## config.mk

```make
export PLATFORM = ihp-sg13g2
export DESIGN_NAME = wb_write_scheduler
export DESIGN_NICKNAME = d
export VERILOG_FILES = /design/src/rtl/wb_write_scheduler.sv
export SDC_FILE = /design/constraint.sdc
export NUM_CORES = 1
export LEC_CHECK = 0
export ABC_AREA = 1
export BUFFER_PORTS_ARGS = -buffer_cell sg13g2_buf_4
export CAP_MARGIN = 20
export CELL_PAD_IN_SITES_DETAIL_PLACEMENT = 1
export CELL_PAD_IN_SITES_GLOBAL_PLACEMENT = 1
export CORE_ASPECT_RATIO = 0.5
export CORE_MARGIN = 22
export CORE_UTILIZATION = 49
export CTS_CLUSTER_SIZE = 6
export DETAILED_ROUTE_END_ITERATION = 7
export PLACE_DENSITY_LB_ADDON = 0.1
export SLEW_MARGIN = 20
export SYNTH_ARGS = -nofsm -noshare
export SYNTH_HDL_FRONTEND = slang
export SYNTH_SLANG_ARGS = --single-unit
```

## constraint.sdc

```tcl
create_clock -name clock -period 1.8 [get_ports clock]
set_input_delay 0.36 -clock clock [delete_from_list [all_inputs] [get_ports clock]]
set_output_delay 0.36 -clock clock [all_outputs]
set_load 0.01 [all_outputs]
```

## src/rtl/wb_write_scheduler.sv

```systemverilog
// Writeback scheduler: two ALU lanes plus a buffered load stream
// share the register file's two write ports.
module wb_write_scheduler #(
  parameter int DATA_W       = 32,
  parameter int ADDR_W       = 5,
  parameter int DEPTH        = 4,
  parameter int STARVE_LIMIT = 3
) (
  input  logic                     clock,
  input  logic                     reset,
  input  logic                     alu1_valid,
  input  logic [ADDR_W-1:0]        alu1_dest,
  input  logic [DATA_W-1:0]        alu1_data,
  input  logic                     alu2_valid,
  input  logic [ADDR_W-1:0]        alu2_dest,
  input  logic [DATA_W-1:0]        alu2_data,
  output logic                     alu_ready,
  input  logic                     mem_valid,
  input  logic [ADDR_W-1:0]        mem_dest,
  input  logic [DATA_W-1:0]        mem_data,
  output logic                     mem_ready,
  output logic [1:0]               wr_enable,
  output logic [ADDR_W-1:0]        wr_dest1,
  output logic [ADDR_W-1:0]        wr_dest2,
  output logic [DATA_W-1:0]        wr_data1,
  output logic [DATA_W-1:0]        wr_data2,
  output logic                     starve_active,
  output logic [$clog2(DEPTH):0]   fifo_count
);

  localparam int PW = $clog2(DEPTH);
  localparam int CW = PW + 1;
  localparam int SW = $clog2(STARVE_LIMIT + 1);

  logic [ADDR_W-1:0] q_dest [DEPTH];
  logic [DATA_W-1:0] q_data [DEPTH];
  logic [DEPTH-1:0]  q_kill;
  logic [PW-1:0]     rd_ptr;
  logic [PW-1:0]     wr_ptr;
  logic [SW-1:0]     starve_cnt;
  logic [SW:0]       cnt_inc;

  logic              acc1, acc2;
  logic              kill1, kill2;
  logic              push, pop1, pop2;
  logic              busy;
  logic [1:0]        n_pop;
  logic [PW-1:0]     h0, h1, hp2;
  logic [DEPTH-1:0]  hit_q;
  logic              hit_mem;
  logic [1:0]        n_en;
  logic [ADDR_W-1:0] n_dest1, n_dest2;
  logic [DATA_W-1:0] n_data1, n_data2;

  assign alu_ready = !starve_active;
  assign mem_ready = fifo_count < CW'(DEPTH);

  assign acc1  = alu1_valid && alu_ready;
  assign acc2  = alu2_valid && alu_ready;
  assign kill1 = acc1 && (alu1_dest != '0);
  assign kill2 = acc2 && (alu2_dest != '0);
  assign push  = mem_valid && mem_ready && (mem_dest != '0);
  assign busy  = fifo_count != '0;

  // Pops only see entries present at cycle start: no bypass.
  assign pop1  = !acc1 && busy;
  assign pop2  = !acc2 && (acc1 ? busy : (fifo_count >= CW'(2)));
  assign n_pop = {1'b0, pop1} + {1'b0, pop2};
  assign h0    = rd_ptr;
  assign h1    = rd_ptr + PW'(1);
  assign hp2   = pop1 ? h1 : h0;
  assign cnt_inc = {1'b0, starve_cnt} + 1'b1;

  // A younger ALU write cancels any older buffered load to the same reg,
  // including one leaving the FIFO this very cycle.
  always_comb begin
    for (int i = 0; i < DEPTH; i++) begin
      hit_q[i] = (kill1 && q_dest[i] == alu1_dest) ||
                 (kill2 && q_dest[i] == alu2_dest);
    end
    hit_mem = (kill1 && mem_dest == alu1_dest) ||
              (kill2 && mem_dest == alu2_dest);
  end

  always_comb begin
    n_en    = '0;
    n_dest1 = '0;
    n_data1 = '0;
    n_dest2 = '0;
    n_data2 = '0;
    if (acc1) begin
      n_en[0] = (alu1_dest != '0) &&
                !(acc2 && alu1_dest == alu2_dest);
      n_dest1 = alu1_dest;
      n_data1 = alu1_data;
    end else if (pop1) begin
      n_en[0] = !q_kill[h0] && !hit_q[h0];
      n_dest1 = q_dest[h0];
      n_data1 = q_data[h0];
    end
    if (acc2) begin
      n_en[1] = alu2_dest != '0;
      n_dest2 = alu2_dest;
      n_data2 = alu2_data;
    end else if (pop2) begin
      n_en[1] = !q_kill[hp2] && !hit_q[hp2];
      n_dest2 = q_dest[hp2];
      n_data2 = q_data[hp2];
    end
  end

  always_ff @(posedge clock) begin
    if (!reset) begin
      for (int i = 0; i < DEPTH; i++) begin
        q_dest[i] <= '0;
        q_data[i] <= '0;
      end
      q_kill        <= '0;
      rd_ptr        <= '0;
      wr_ptr        <= '0;
      fifo_count    <= '0;
      starve_cnt    <= '0;
      starve_active <= 1'b0;
      wr_enable     <= '0;
      wr_dest1      <= '0;
      wr_dest2      <= '0;
      wr_data1      <= '0;
      wr_data2      <= '0;
    end else begin
      for (int i = 0; i < DEPTH; i++) begin
        if (hit_q[i]) q_kill[i] <= 1'b1;
      end
      if (push) begin
        q_dest[wr_ptr] <= mem_dest;
        q_data[wr_ptr] <= mem_data;
        q_kill[wr_ptr] <= hit_mem;
        wr_ptr         <= wr_ptr + PW'(1);
      end
      rd_ptr     <= rd_ptr + PW'(n_pop);
      fifo_count <= fifo_count + CW'(push) - CW'(n_pop);
      if (!busy || n_pop != '0) begin
        starve_cnt    <= '0;
        starve_active <= 1'b0;
      end else begin
        if (starve_cnt != SW'(STARVE_LIMIT)) starve_cnt <= cnt_inc[SW-1:0];
        starve_active <= cnt_inc >= (SW+1)'(STARVE_LIMIT);
      end
      wr_enable <= n_en;
      wr_dest1  <= n_dest1;
      wr_dest2  <= n_dest2;
      wr_data1  <= n_data1;
      wr_data2  <= n_data2;
    end
  end

endmodule

```

==> metrics.cfg, run 1 <==
[worst_setup_path]
rr_worst_depth=10
cp_common_cell=a21oi_1
critPathLaunchType=flop
worstSetupPathType=reg -> reg
crit_chain=nand3_1, nand2_1, nand2_2, inv_4, buf_4, buf_1, a21oi_1, o21ai_1, nand3b_1, a21oi_1
cpPeakStageDelay_ps=350
slowest_stage=dfrbpq_1
path_buf_inv=3
crit_fanout=8
critical_path.top_delay_family=simple AND/OR/NAND/NOR gates
crit_required_ps=1930
reg2reg_to=wr_data2[10]
r2r_setup_slack_ps=170
arrival_ps=1760
r2r-start=h0[0]
end_kind=flop

[cells_and_area]
syn_to_final_growth_pct=31.44
utilization_pct=65.38
design_area_um2=30320
nets=2204
drive_above_1_share_pct=14.71
diodes=0

[drt]
metal2Wirelength_mm=34.51
route.detailed.drc=0
wirelength_mm=64.26
routedWlPerCell_um=30.79
vias=12400
drt_iter0_markers=678
firstDrtPassIters=4
metal4_length_mm=2.047
detail-route-antenna-nets=0
viasPerCell=5.942
dr_wl_metal3_mm=27.67

[synth]
synth_seq_cells=238
syn_area_per_cell_um2=15.01
ys_seq_area_share_pct=50.55
ys_types=29
netlist_area_um2=23070
yosys_warnings=1
synthCells=1537

[sta]
finalHoldViolations=0
final_max_slew_viol_count=0
drv_fanout=0
setup_violations=0
rsz0062_at_grt=no
worstMarginPinSlew_ps=320.3
fin_skew_ps=4.443
slew_headroom_pct=87.23
period_share_pct=90.34
period_minus_slack_ps=1626
fmax_mhz=614.9
setup_slack_ps=173.8

[clocking]
cts_made_buffers=49
hold_buffers=0
postCtsSetupRepairBufs=0
clk_latency_ps=270
cts_tree=built
cts_max_level=3
clockRootBuffer=buf_16
cts_resized=0
clockBufferDepth=3
cts_sinks=238
clk_pin_slew_ps=20

[die]
dieWidth_um=350.8
core_um2=46380
fp.dieH_um=197.4
dieArea_um2=69260
ios=198
initial_core_util_pct=49.74
placementRows=40
taps=0

[global_routing]
track_usage_pct=11.94
grt_antenna_before_repair=0
grt_first_pass_wirelength_mm=97.02
overflow=0
grt_pass1_vias=12877
grt_max_degree=9

[placed_design]
place.detailed.hpwl_mm=49.86
gp_congestion=0.5203
post_dp_cell_area_um2=28090
port_buffers=197
dp_slack_ps=-26.35

[power_and_ir_drop]
p_per_area_nw_per_um2=605.5
vdd_drop_max_mv=8.470
fin_total_pwr_mw=18.36
leakagePower_nw=978.8

[min_path]
worstHoldPathCells=3
min_to=wr_data1[13]
hp-start=alu1_data[13]
hold_class=in -> reg

[status]
run_status=completed

[job]
drv_cap=0

state kept, by name, indices dropped and copies added, names as in the netlist, 3 cells and up:
signal and flops:
fifo_count 3, q_dest 20, wr_data1 32, wr_data2 32, wr_dest1 5, wr_dest2 5
q_data 128, q_kill 4
final cells by class:
class / instances / area (um^2)
Tie cell: 238 / 1727
Clock buffer: 49 / 2223
Multi-Input combinational cell: 1050 / 9469
Inverter: 111 / 629.6
Timing Repair Buffer: 400 / 4603
Fill cell: 3093 / 16060
Sequential cell: 238 / 11660
Clock inverter: 1 / 7.258
worst max-delay path by stage:
stage | start | end | cells after the start
after floorplan | alu1_valid | wr_data2[11] | 12
after global placement | mem_dest[2] | q_data[2][11] | 9
after detailed placement | mem_dest[3] | q_data[3][11] | 9
after CTS | starve_active | wr_data2[10] | 14
after global routing | starve_active | wr_data2[10] | 14
final | h0[0] | wr_data2[10] | 10
layout by cell type, fill, tap and decap left out, drive strengths merged:
cell type	synthesis	layout
a21oi	237	237
a22oi	3	3
and2	2	2
buf	137	449
dfrbpq	238	238
inv	111	112
nand2	255	255
nand3	70	70
nand3b	27	27
nand4	4	4
nor2	38	38
nor2b	4	4
nor3	11	11
nor4	2	2
o21ai	343	343
tiehi	1	238
xnor2	25	25
xor2	29	29
where the power goes:
group          total (mW)  internal, mW  switching, mW
Clock                5.78          3.96           1.83
Sequential           7.85          7.67          0.178
Combinational        4.72          1.69           3.04
Total                18.4          13.3           5.04
cell families after synthesis:
group	count (synthesis)	synth area share, %
buf+inv	248	8.369
other cells	1	0.03146
flops	238	50.55
compound gates	583	22.98
xor+xnor	54	3.398
simple gates	413	14.68
synth_stat cells:
| cell type | n | area, um^2 |
|---|---|---|
| a21oi_1 | 236 | 2141 |
| a21oi_2 | 1 | 14.52 |
| a22oi_1 | 3 | 32.55 |
| and2_1 | 2 | 18.14 |
| buf_1 | 75 | 544.3 |
| buf_2 | 38 | 344.7 |
| buf_4 | 17 | 246.8 |
| buf_8 | 7 | 165.1 |
| dfrbpq_1 | 238 | 11660 |
| inv_1 | 107 | 582.4 |
| inv_2 | 1 | 7.258 |
| inv_4 | 2 | 21.77 |
| inv_8 | 1 | 18.14 |
| nand2_1 | 249 | 1807 |
| nand2_2 | 6 | 65.32 |
| nand3_1 | 70 | 635.0 |
| nand3b_1 | 27 | 342.9 |
| nand4_1 | 4 | 43.55 |
| nor2_1 | 31 | 225.0 |
| nor2_2 | 7 | 76.20 |
| nor2b_1 | 2 | 18.14 |
| nor2b_2 | 2 | 25.40 |
| nor3_1 | 10 | 90.72 |
| nor3_2 | 1 | 16.33 |
| nor4_1 | 2 | 21.77 |
| o21ai_1 | 343 | 3112 |
| tiehi | 1 | 7.258 |
| xnor2_1 | 25 | 362.9 |
| xor2_1 | 29 | 420.9 |
layer usage:
layer / GRT usage [%] / part of all wire [%]
Metal2: 30.11 / 54
Metal3: 18.76 / 43
Metal5: 0 / 0.051
Metal4: 0.08041 / 3.2
per-stage QoR:
| stage | setup TNS [ps] | std cells | hold WS (ps) |
|---|---|---|---|
| 3_5_place_dp | -78.43 | 2037 | 281.6 |
| 5_1_grt | 0 | 2087 | 243.7 |
| 6_report | 0 | 2087 | 272.8 |
| 4_1_cts | 0 | 2087 | 237.3 |
| 2_1_floorplan | 0 | 1774 | 252.7 |
| 3_3_place_gp | 0 | 2037 | 266.5 |
worst register-to-register path, stage by stage, from the launching register on:
cell and delay [ps]:
dfrbpq_1 350, nand3_1 190, nand2_1 80, nand2_2 70, inv_4 90, buf_4 140, buf_1 200, a21oi_1 80
o21ai_1 70, nand3b_1 130, a21oi_1 90
No activity file was read; power rests on OpenSTA's default activity.
==> inputs of run 2 (changes only) <==
--- a/config.mk
+++ b/config.mk
@@ -16,6 +16,7 @@
 export CTS_CLUSTER_SIZE = 6
 export DETAILED_ROUTE_END_ITERATION = 7
 export PLACE_DENSITY_LB_ADDON = 0.1
+export RECOVER_POWER = 25
 export SLEW_MARGIN = 20
 export SYNTH_ARGS = -nofsm -noshare
 export SYNTH_HDL_FRONTEND = slang
==> constraint.sdc (replaced) <==
create_clock -name clock -period 1.95 [get_ports clock]
set_input_delay 0.39 -clock clock [delete_from_list [all_inputs] [get_ports clock]]
set_output_delay 0.39 -clock clock [all_outputs]
set_load 0.01 [all_outputs]
==> run 2 against run 1 <==
Compared with the run above: via count shrank 0.69%; clock power shrank 8.3%; register-to-register slack gained 120 ps; clock-buffer cell count is the same; highest routed layer unchanged.
==> metrics.cfg, run 2 (synthesis gave the netlist of run 1 again) <==
[status]
run_status=completed

[min_path]
hold_class=reg -> reg
worstHoldPathCells=1
hp-start=starve_cnt[0]

[cells_and_area]
final_common_cell=o21ai_1
drive_above_1_share_pct=10.68
top_register=q_data
reg_top3=q_data: 128 flops, wr_data1: 32 flops, wr_data2: 32 flops
largest_reg_flops=128
utilization_pct=64.35
layout_common_cells=343 x o21ai_1, 249 x nand2_1, 238 x dfrbpq_1, 238 x tiehi, 236 x a21oi_1
diodes=0
syn_to_final_growth_pct=29.37
nets=2196

[global_routing]
overflow=0
grt_pass1_vias=12666
grt_first_pass_wirelength_mm=95.12
grt_antenna_before_repair=0
track_usage_pct=11.70
grt_max_degree=9

[sta]
fin_skew_ps=6.046
rsz0062_at_grt=no
slew_headroom_pct=86.33
period_minus_slack_ps=1655
period_share_pct=84.89
final_max_slew_viol_count=0
finalHoldViolations=0
setup_tns_ps=0
drv_fanout=0
setup_violations=0
worstMarginPinSlew_ps=342.7
fmax_mhz=604.1

[worst_setup_path]
critPathLaunch=starve_active
r2r-start=starve_active
arrival_ps=1790
worstSetupPathType=reg -> reg
end_kind=flop
critPathLaunchType=flop
rr_worst_depth=14
crit_fanout=8
crit_required_ps=2090

[placed_design]
gp_congestion=0.5236
place.detailed.hpwl_mm=49.19
port_buffers=197

[clocking]
cts_resized=0
clockRootBuffer=buf_16
cts_sinks=238
clockBufferDepth=3
cts_tree=built
cts_max_level=3
clk_pin_slew_ps=20
hold_buffers=0
clk_latency_ps=270
cts_made_buffers=49
postCtsSetupRepairBufs=0

[drt]
routedWlPerCell_um=30.35
detail-route-antenna-nets=0
vias=12314
viasPerCell=5.923
firstDrtPassIters=5
drt_iter0_markers=627
route.detailed.drc=0
wirelength_mm=63.09

[die]
taps=0
placementRows=40
core_um2=46380
dieArea_um2=69260
ios=198
initial_core_util_pct=49.74
dieWidth_um=350.8
fp.dieH_um=197.4

[power_and_ir_drop]
vdd_drop_max_mv=10.97
fin_total_pwr_mw=16.68
leakagePower_nw=989.4
p_per_area_nw_per_um2=558.9

[job]
drv_cap=0

## run 2: cell types whose count changed in the layout (fill, tap and decap cells not counted)
cell / previous run / this run
buf_1: 164 / 204
buf_2: 19 / 22
buf_4: 207 / 125
dlygate4sd2_1: 0 / 37
buf_8: 10 / 4
## run 2: metal layers
metal | track usage (%) | up-vias | routed length [um]
Metal4 | 0.04330 | 5 | 1988
Metal5 | 0 | - | 61
Metal2 | 30.02 | 5759 | 34550
Metal3 | 17.99 | 343 | 26490
Metal1 | - | 6207 | -
## run 2: worst paths after layout
check | endpoint | slack [ps]
worst max-delay path | wr_data2[12] | 290
worst min-delay path | starve_cnt[0] | 280
worst max register to register | wr_data2[12] | 290
worst min register to register | starve_cnt[0] | 280
## run 2: worst max-delay path: stages, from the launching register on
cell and delay [ps]:
dfrbpq_1 230, inv_8 50, nand2_2 90, inv_4 70, nor2_2 90, inv_2 40
nand2_1 30, nand2_1 110, buf_8 120, buf_8 90, buf_1 130, o21ai_1 160
a21oi_1 70, nand3b_1 160, a21oi_1 90
## run 2: power breakdown
group          switching (mW)  total [mW]  internal, mW
sequential              0.141        7.23          7.08
clock                    1.65        5.30          3.65
combinational            2.75        4.15          1.41
## run 2: through the flow
stage,instances,setup WS [ps],area [um^2],hold WS (ps)
after floorplan,1774,631.1,24790,252.7
after global routing,2079,141.8,29840,262.8
after global placement,2029,139.1,27910,268.0
after CTS,2079,261.1,30140,267.1
after detailed placement,2029,117.5,27910,271.1
final,2079,294.7,29840,276.4
## run 2: area by class of cell
type                            count  area (um^2)
Tie cell                          238         1727
Sequential cell                   238        11660
Multi-Input combinational cell   1050         9469
Fill cell                        3097        16530
Timing Repair Buffer              392         4126
Clock buffer                       49         2223
Clock inverter                      1        7.258
Inverter                          111        629.6
==> inputs of run 3 (changes only) <==
--- a/config.mk
+++ b/config.mk
@@ -5,14 +5,14 @@
 export SDC_FILE = /design/constraint.sdc
 export NUM_CORES = 1
 export LEC_CHECK = 0
-export ABC_AREA = 1
+export ABC_AREA = 0
 export BUFFER_PORTS_ARGS = -buffer_cell sg13g2_buf_4
 export CAP_MARGIN = 20
 export CELL_PAD_IN_SITES_DETAIL_PLACEMENT = 1
 export CELL_PAD_IN_SITES_GLOBAL_PLACEMENT = 1
 export CORE_ASPECT_RATIO = 0.5
 export CORE_MARGIN = 22
-export CORE_UTILIZATION = 49
+export CORE_UTILIZATION = 42
 export CTS_CLUSTER_SIZE = 6
 export DETAILED_ROUTE_END_ITERATION = 7
 export PLACE_DENSITY_LB_ADDON = 0.1
==> constraint.sdc (replaced) <==
create_clock -name clock -period 1.4 [get_ports clock]
set_input_delay 0.28 -clock clock [delete_from_list [all_inputs] [get_ports clock]]
set_output_delay 0.28 -clock clock [all_outputs]
set_load 0.01 [all_outputs]
==> run 3 against run 2 <==
Compared with the run above: routed wire length is 7.5% lower; synthesized cell count shrank 13%; flip-flop and latch count did not move; total power increased by 14%; clock power up 41%; clock skew rose by 5.3 ps; combinational power fell by 53%; via count fell by 12%; utilization down 6.4 points; sequential power is 32% higher; critical path type unchanged; largest power group unchanged; highest routed layer unchanged.
==> metrics.cfg, run 3 <==
[status]
run_status=completed

[power_and_ir_drop]
seqPwrFrac_pct=50.5
p_comb_share_pct=10.2
clock_power_share_pct=39.3
swShare_pct=17.69
vdd_drop_max_mv=23.79
p_int_mw=15.61
p_per_area_nw_per_um2=604.8
leakagePower_nw=1452
switching_power_mw=3.354

[drt]
firstDrtPassIters=6
metal4_length_um=664
metal2Wirelength_mm=32.95
vias=10802
drt_iter0_markers=448
routedWlPerCell_um=30.15
detail-route-antenna-nets=0
wirelength_mm=58.34
route.detailed.drc=0
dr_wl_metal3_mm=24.32
viasPerCell=5.582

[sta]
setup_tns_ps=0
worstMarginPinSlew_ps=308.0
setup_violations=0
holdWs_ps=167.5
period_share_pct=96.58
final_max_slew_viol_count=0
drv_fanout=0
slew_headroom_pct=87.71
fin_skew_ps=11.39
finalHoldViolations=0
fmax_mhz=739.5
rsz0062_at_grt=yes
period_minus_slack_ps=1352

[global_routing]
grt_pass1_vias=11681
grt_antenna_before_repair=0
grt_max_degree=9
track_usage_pct=9.497
overflow=0
grt_first_pass_wirelength_mm=88.75

[worst_setup_path]
arrival_ps=1490
worstSetupPathType=reg -> reg
r2r-start=fifo_count[2]
crit_required_ps=1540
crit_chain=nand2b_1, buf_4, a21oi_2, buf_8, nand3b_1, buf_4, buf_2, nor2_1, a21oi_1, nor2_1
crit_fanout=8
critPathLaunch=fifo_count[2]
slowest_stage=dfrbpq_2
path_buf_inv=4
end_kind=flop
cpPeakStageDelay_ps=200
critPathLaunchType=flop
critical_path.top_delay_family=buffers and inverters
rr_worst_depth=10
crit_cells=10

[clocking]
cts_max_level=3
clk_pin_slew_ps=20
clk_latency_ps=280
cts_made_buffers=49
clockBufferDepth=3
cts_tree=built
clockRootBuffer=buf_16
hold_buffers=0
cts_sinks=238

[die]
dieWidth_um=377.3
core_um2=54150
fp.dieH_um=210.6
ios=198
taps=0
placementRows=43
initial_core_util_pct=43.08
dieArea_um2=79470

[cells_and_area]
largest_reg_flops=128
final_common_cell=nor2_1
diodes=0
reg_top3=q_data: 128 flops, wr_data1: 32 flops, wr_data2: 32 flops
nets=2052
design_area_um2=31350
syn_to_final_growth_pct=34.40
fin_cells=1935
utilization_pct=57.90
layout_common_cells=329 x nor2_1, 238 x tiehi, 237 x dfrbpq_1
top_register=q_data
drive_above_1_share_pct=16.38

[placed_design]
port_buffers=197
gp_congestion=0.5498
place.detailed.hpwl_mm=46.26
post-place-cells=1879
post_dp_cell_area_um2=29070

[synth]
synth.most_common_cell=nor2_1
syn_area_per_cell_um2=17.37
ys.flop_type=dfrbpq_1
yosys.area.top_type_share_pct=49.99
synth_largest_area_cell=dfrbpq_1
yosys_warnings=1
synthCells=1343
netlist_area_um2=23330
synth_seq_cells=238
synth_area_leaders=dfrbpq_1 50%, nor2_1 10%, mux2_1 6.4%, mux4_1 6.0%, a21oi_1 5.9%
synthTopCellsByCount=334 x nor2_1, 238 x dfrbpq_1, 151 x a21oi_1, 125 x nand2_1, 82 x mux2_1
ys_seq_area_share_pct=49.99
ys_types=32

[min_path]
worstHoldPathCells=3
hold_class=in -> reg
hp-start=alu2_data[31]

[job]
drv_cap=0

[run 3: cell types whose count changed after synthesis, sizes merged, moves of 62 or more]
cell	previous run	this run
a21oi	237	153
a22oi	3	75
inv	111	12
mux2	0	82
nand2	255	125
nand3	70	8
nor2	38	334
o21ai	343	14
[run 3: power by group through the flow]
stage	Clock, mW	Sequential (mW)	Combinational (mW)
2_1_floorplan	0	9.62	1.17
3_3_place_gp	0	9.64	1.86
3_5_place_dp	0	9.64	1.90
4_1_cts	7.51	9.58	1.92
5_1_grt	7.78	9.58	2.10
6_report	7.45	9.57	1.94
[run 3: worst paths after layout]
kind | end | slack, ps
hold / removal | wr_data2[31] | 170
setup / recovery | q_dest[0][4] | 50
setup reg to reg | q_dest[0][4] | 50
hold reg to reg | starve_cnt[0] | 280
[run 3: cell type report]
class                      count  area [um^2]
timing repair buffer         440         5342
inverter                      12        65.32
clock buffer                  49         2223
clock inverter                 1        7.258
tie                          238         1727
sequential                   238        11660
multi-input combinational    957        10330
fill                        3505        22790
[run 3: per-layer routing]
metal	up-vias	GRT usage (%)	share of wire [%]
Metal3	107	14.74	42
Metal5	-	0.2349	0.69
Metal1	5749	-	-
Metal2	4938	23.83	56
Metal4	8	0.1123	1.1
[run 3: what timing repair did]
| item | in CTS | in global routing |
|---|---|---|
| pin swaps | 3 | 27 |
| setup endpoints to repair | 77 | 113 |
| endpoints found under the hold margin | 0 | 0 |
| setup buffers | 2 | 4 |
| gates resized for setup | 5 | 42 |
[run 3: cell families (layout without fill, tap and decap cells)]
logic type      after synthesis  in the layout  synth area share, %
xor+xnor                     59             59                3.672
mux                         119            119                12.42
other cells                   1            238              0.03112
simple gates                529            529                17.36
compound gates              250            250                10.51
flops                       238            238                49.99
buf+inv                     147            502                6.006
[run 3: worst register-to-register path: stages (launching register included)]
cell and delay [ps]:
dfrbpq_2 200, nand2b_1 90, buf_4 90, a21oi_2 80
buf_8 100, nand3b_1 170, buf_4 160, buf_2 130
nor2_1 80, a21oi_1 50, nor2_1 80
[run 3: stage by stage]
stage          total power [mW]  worst slack (ps)
4_1_cts                   19.00             3.477
6_report                  18.96             47.82
5_1_grt                   19.46            -73.12
2_1_floorplan             10.79             38.82
3_3_place_gp              11.49            -223.3
3_5_place_dp              11.54            -243.2
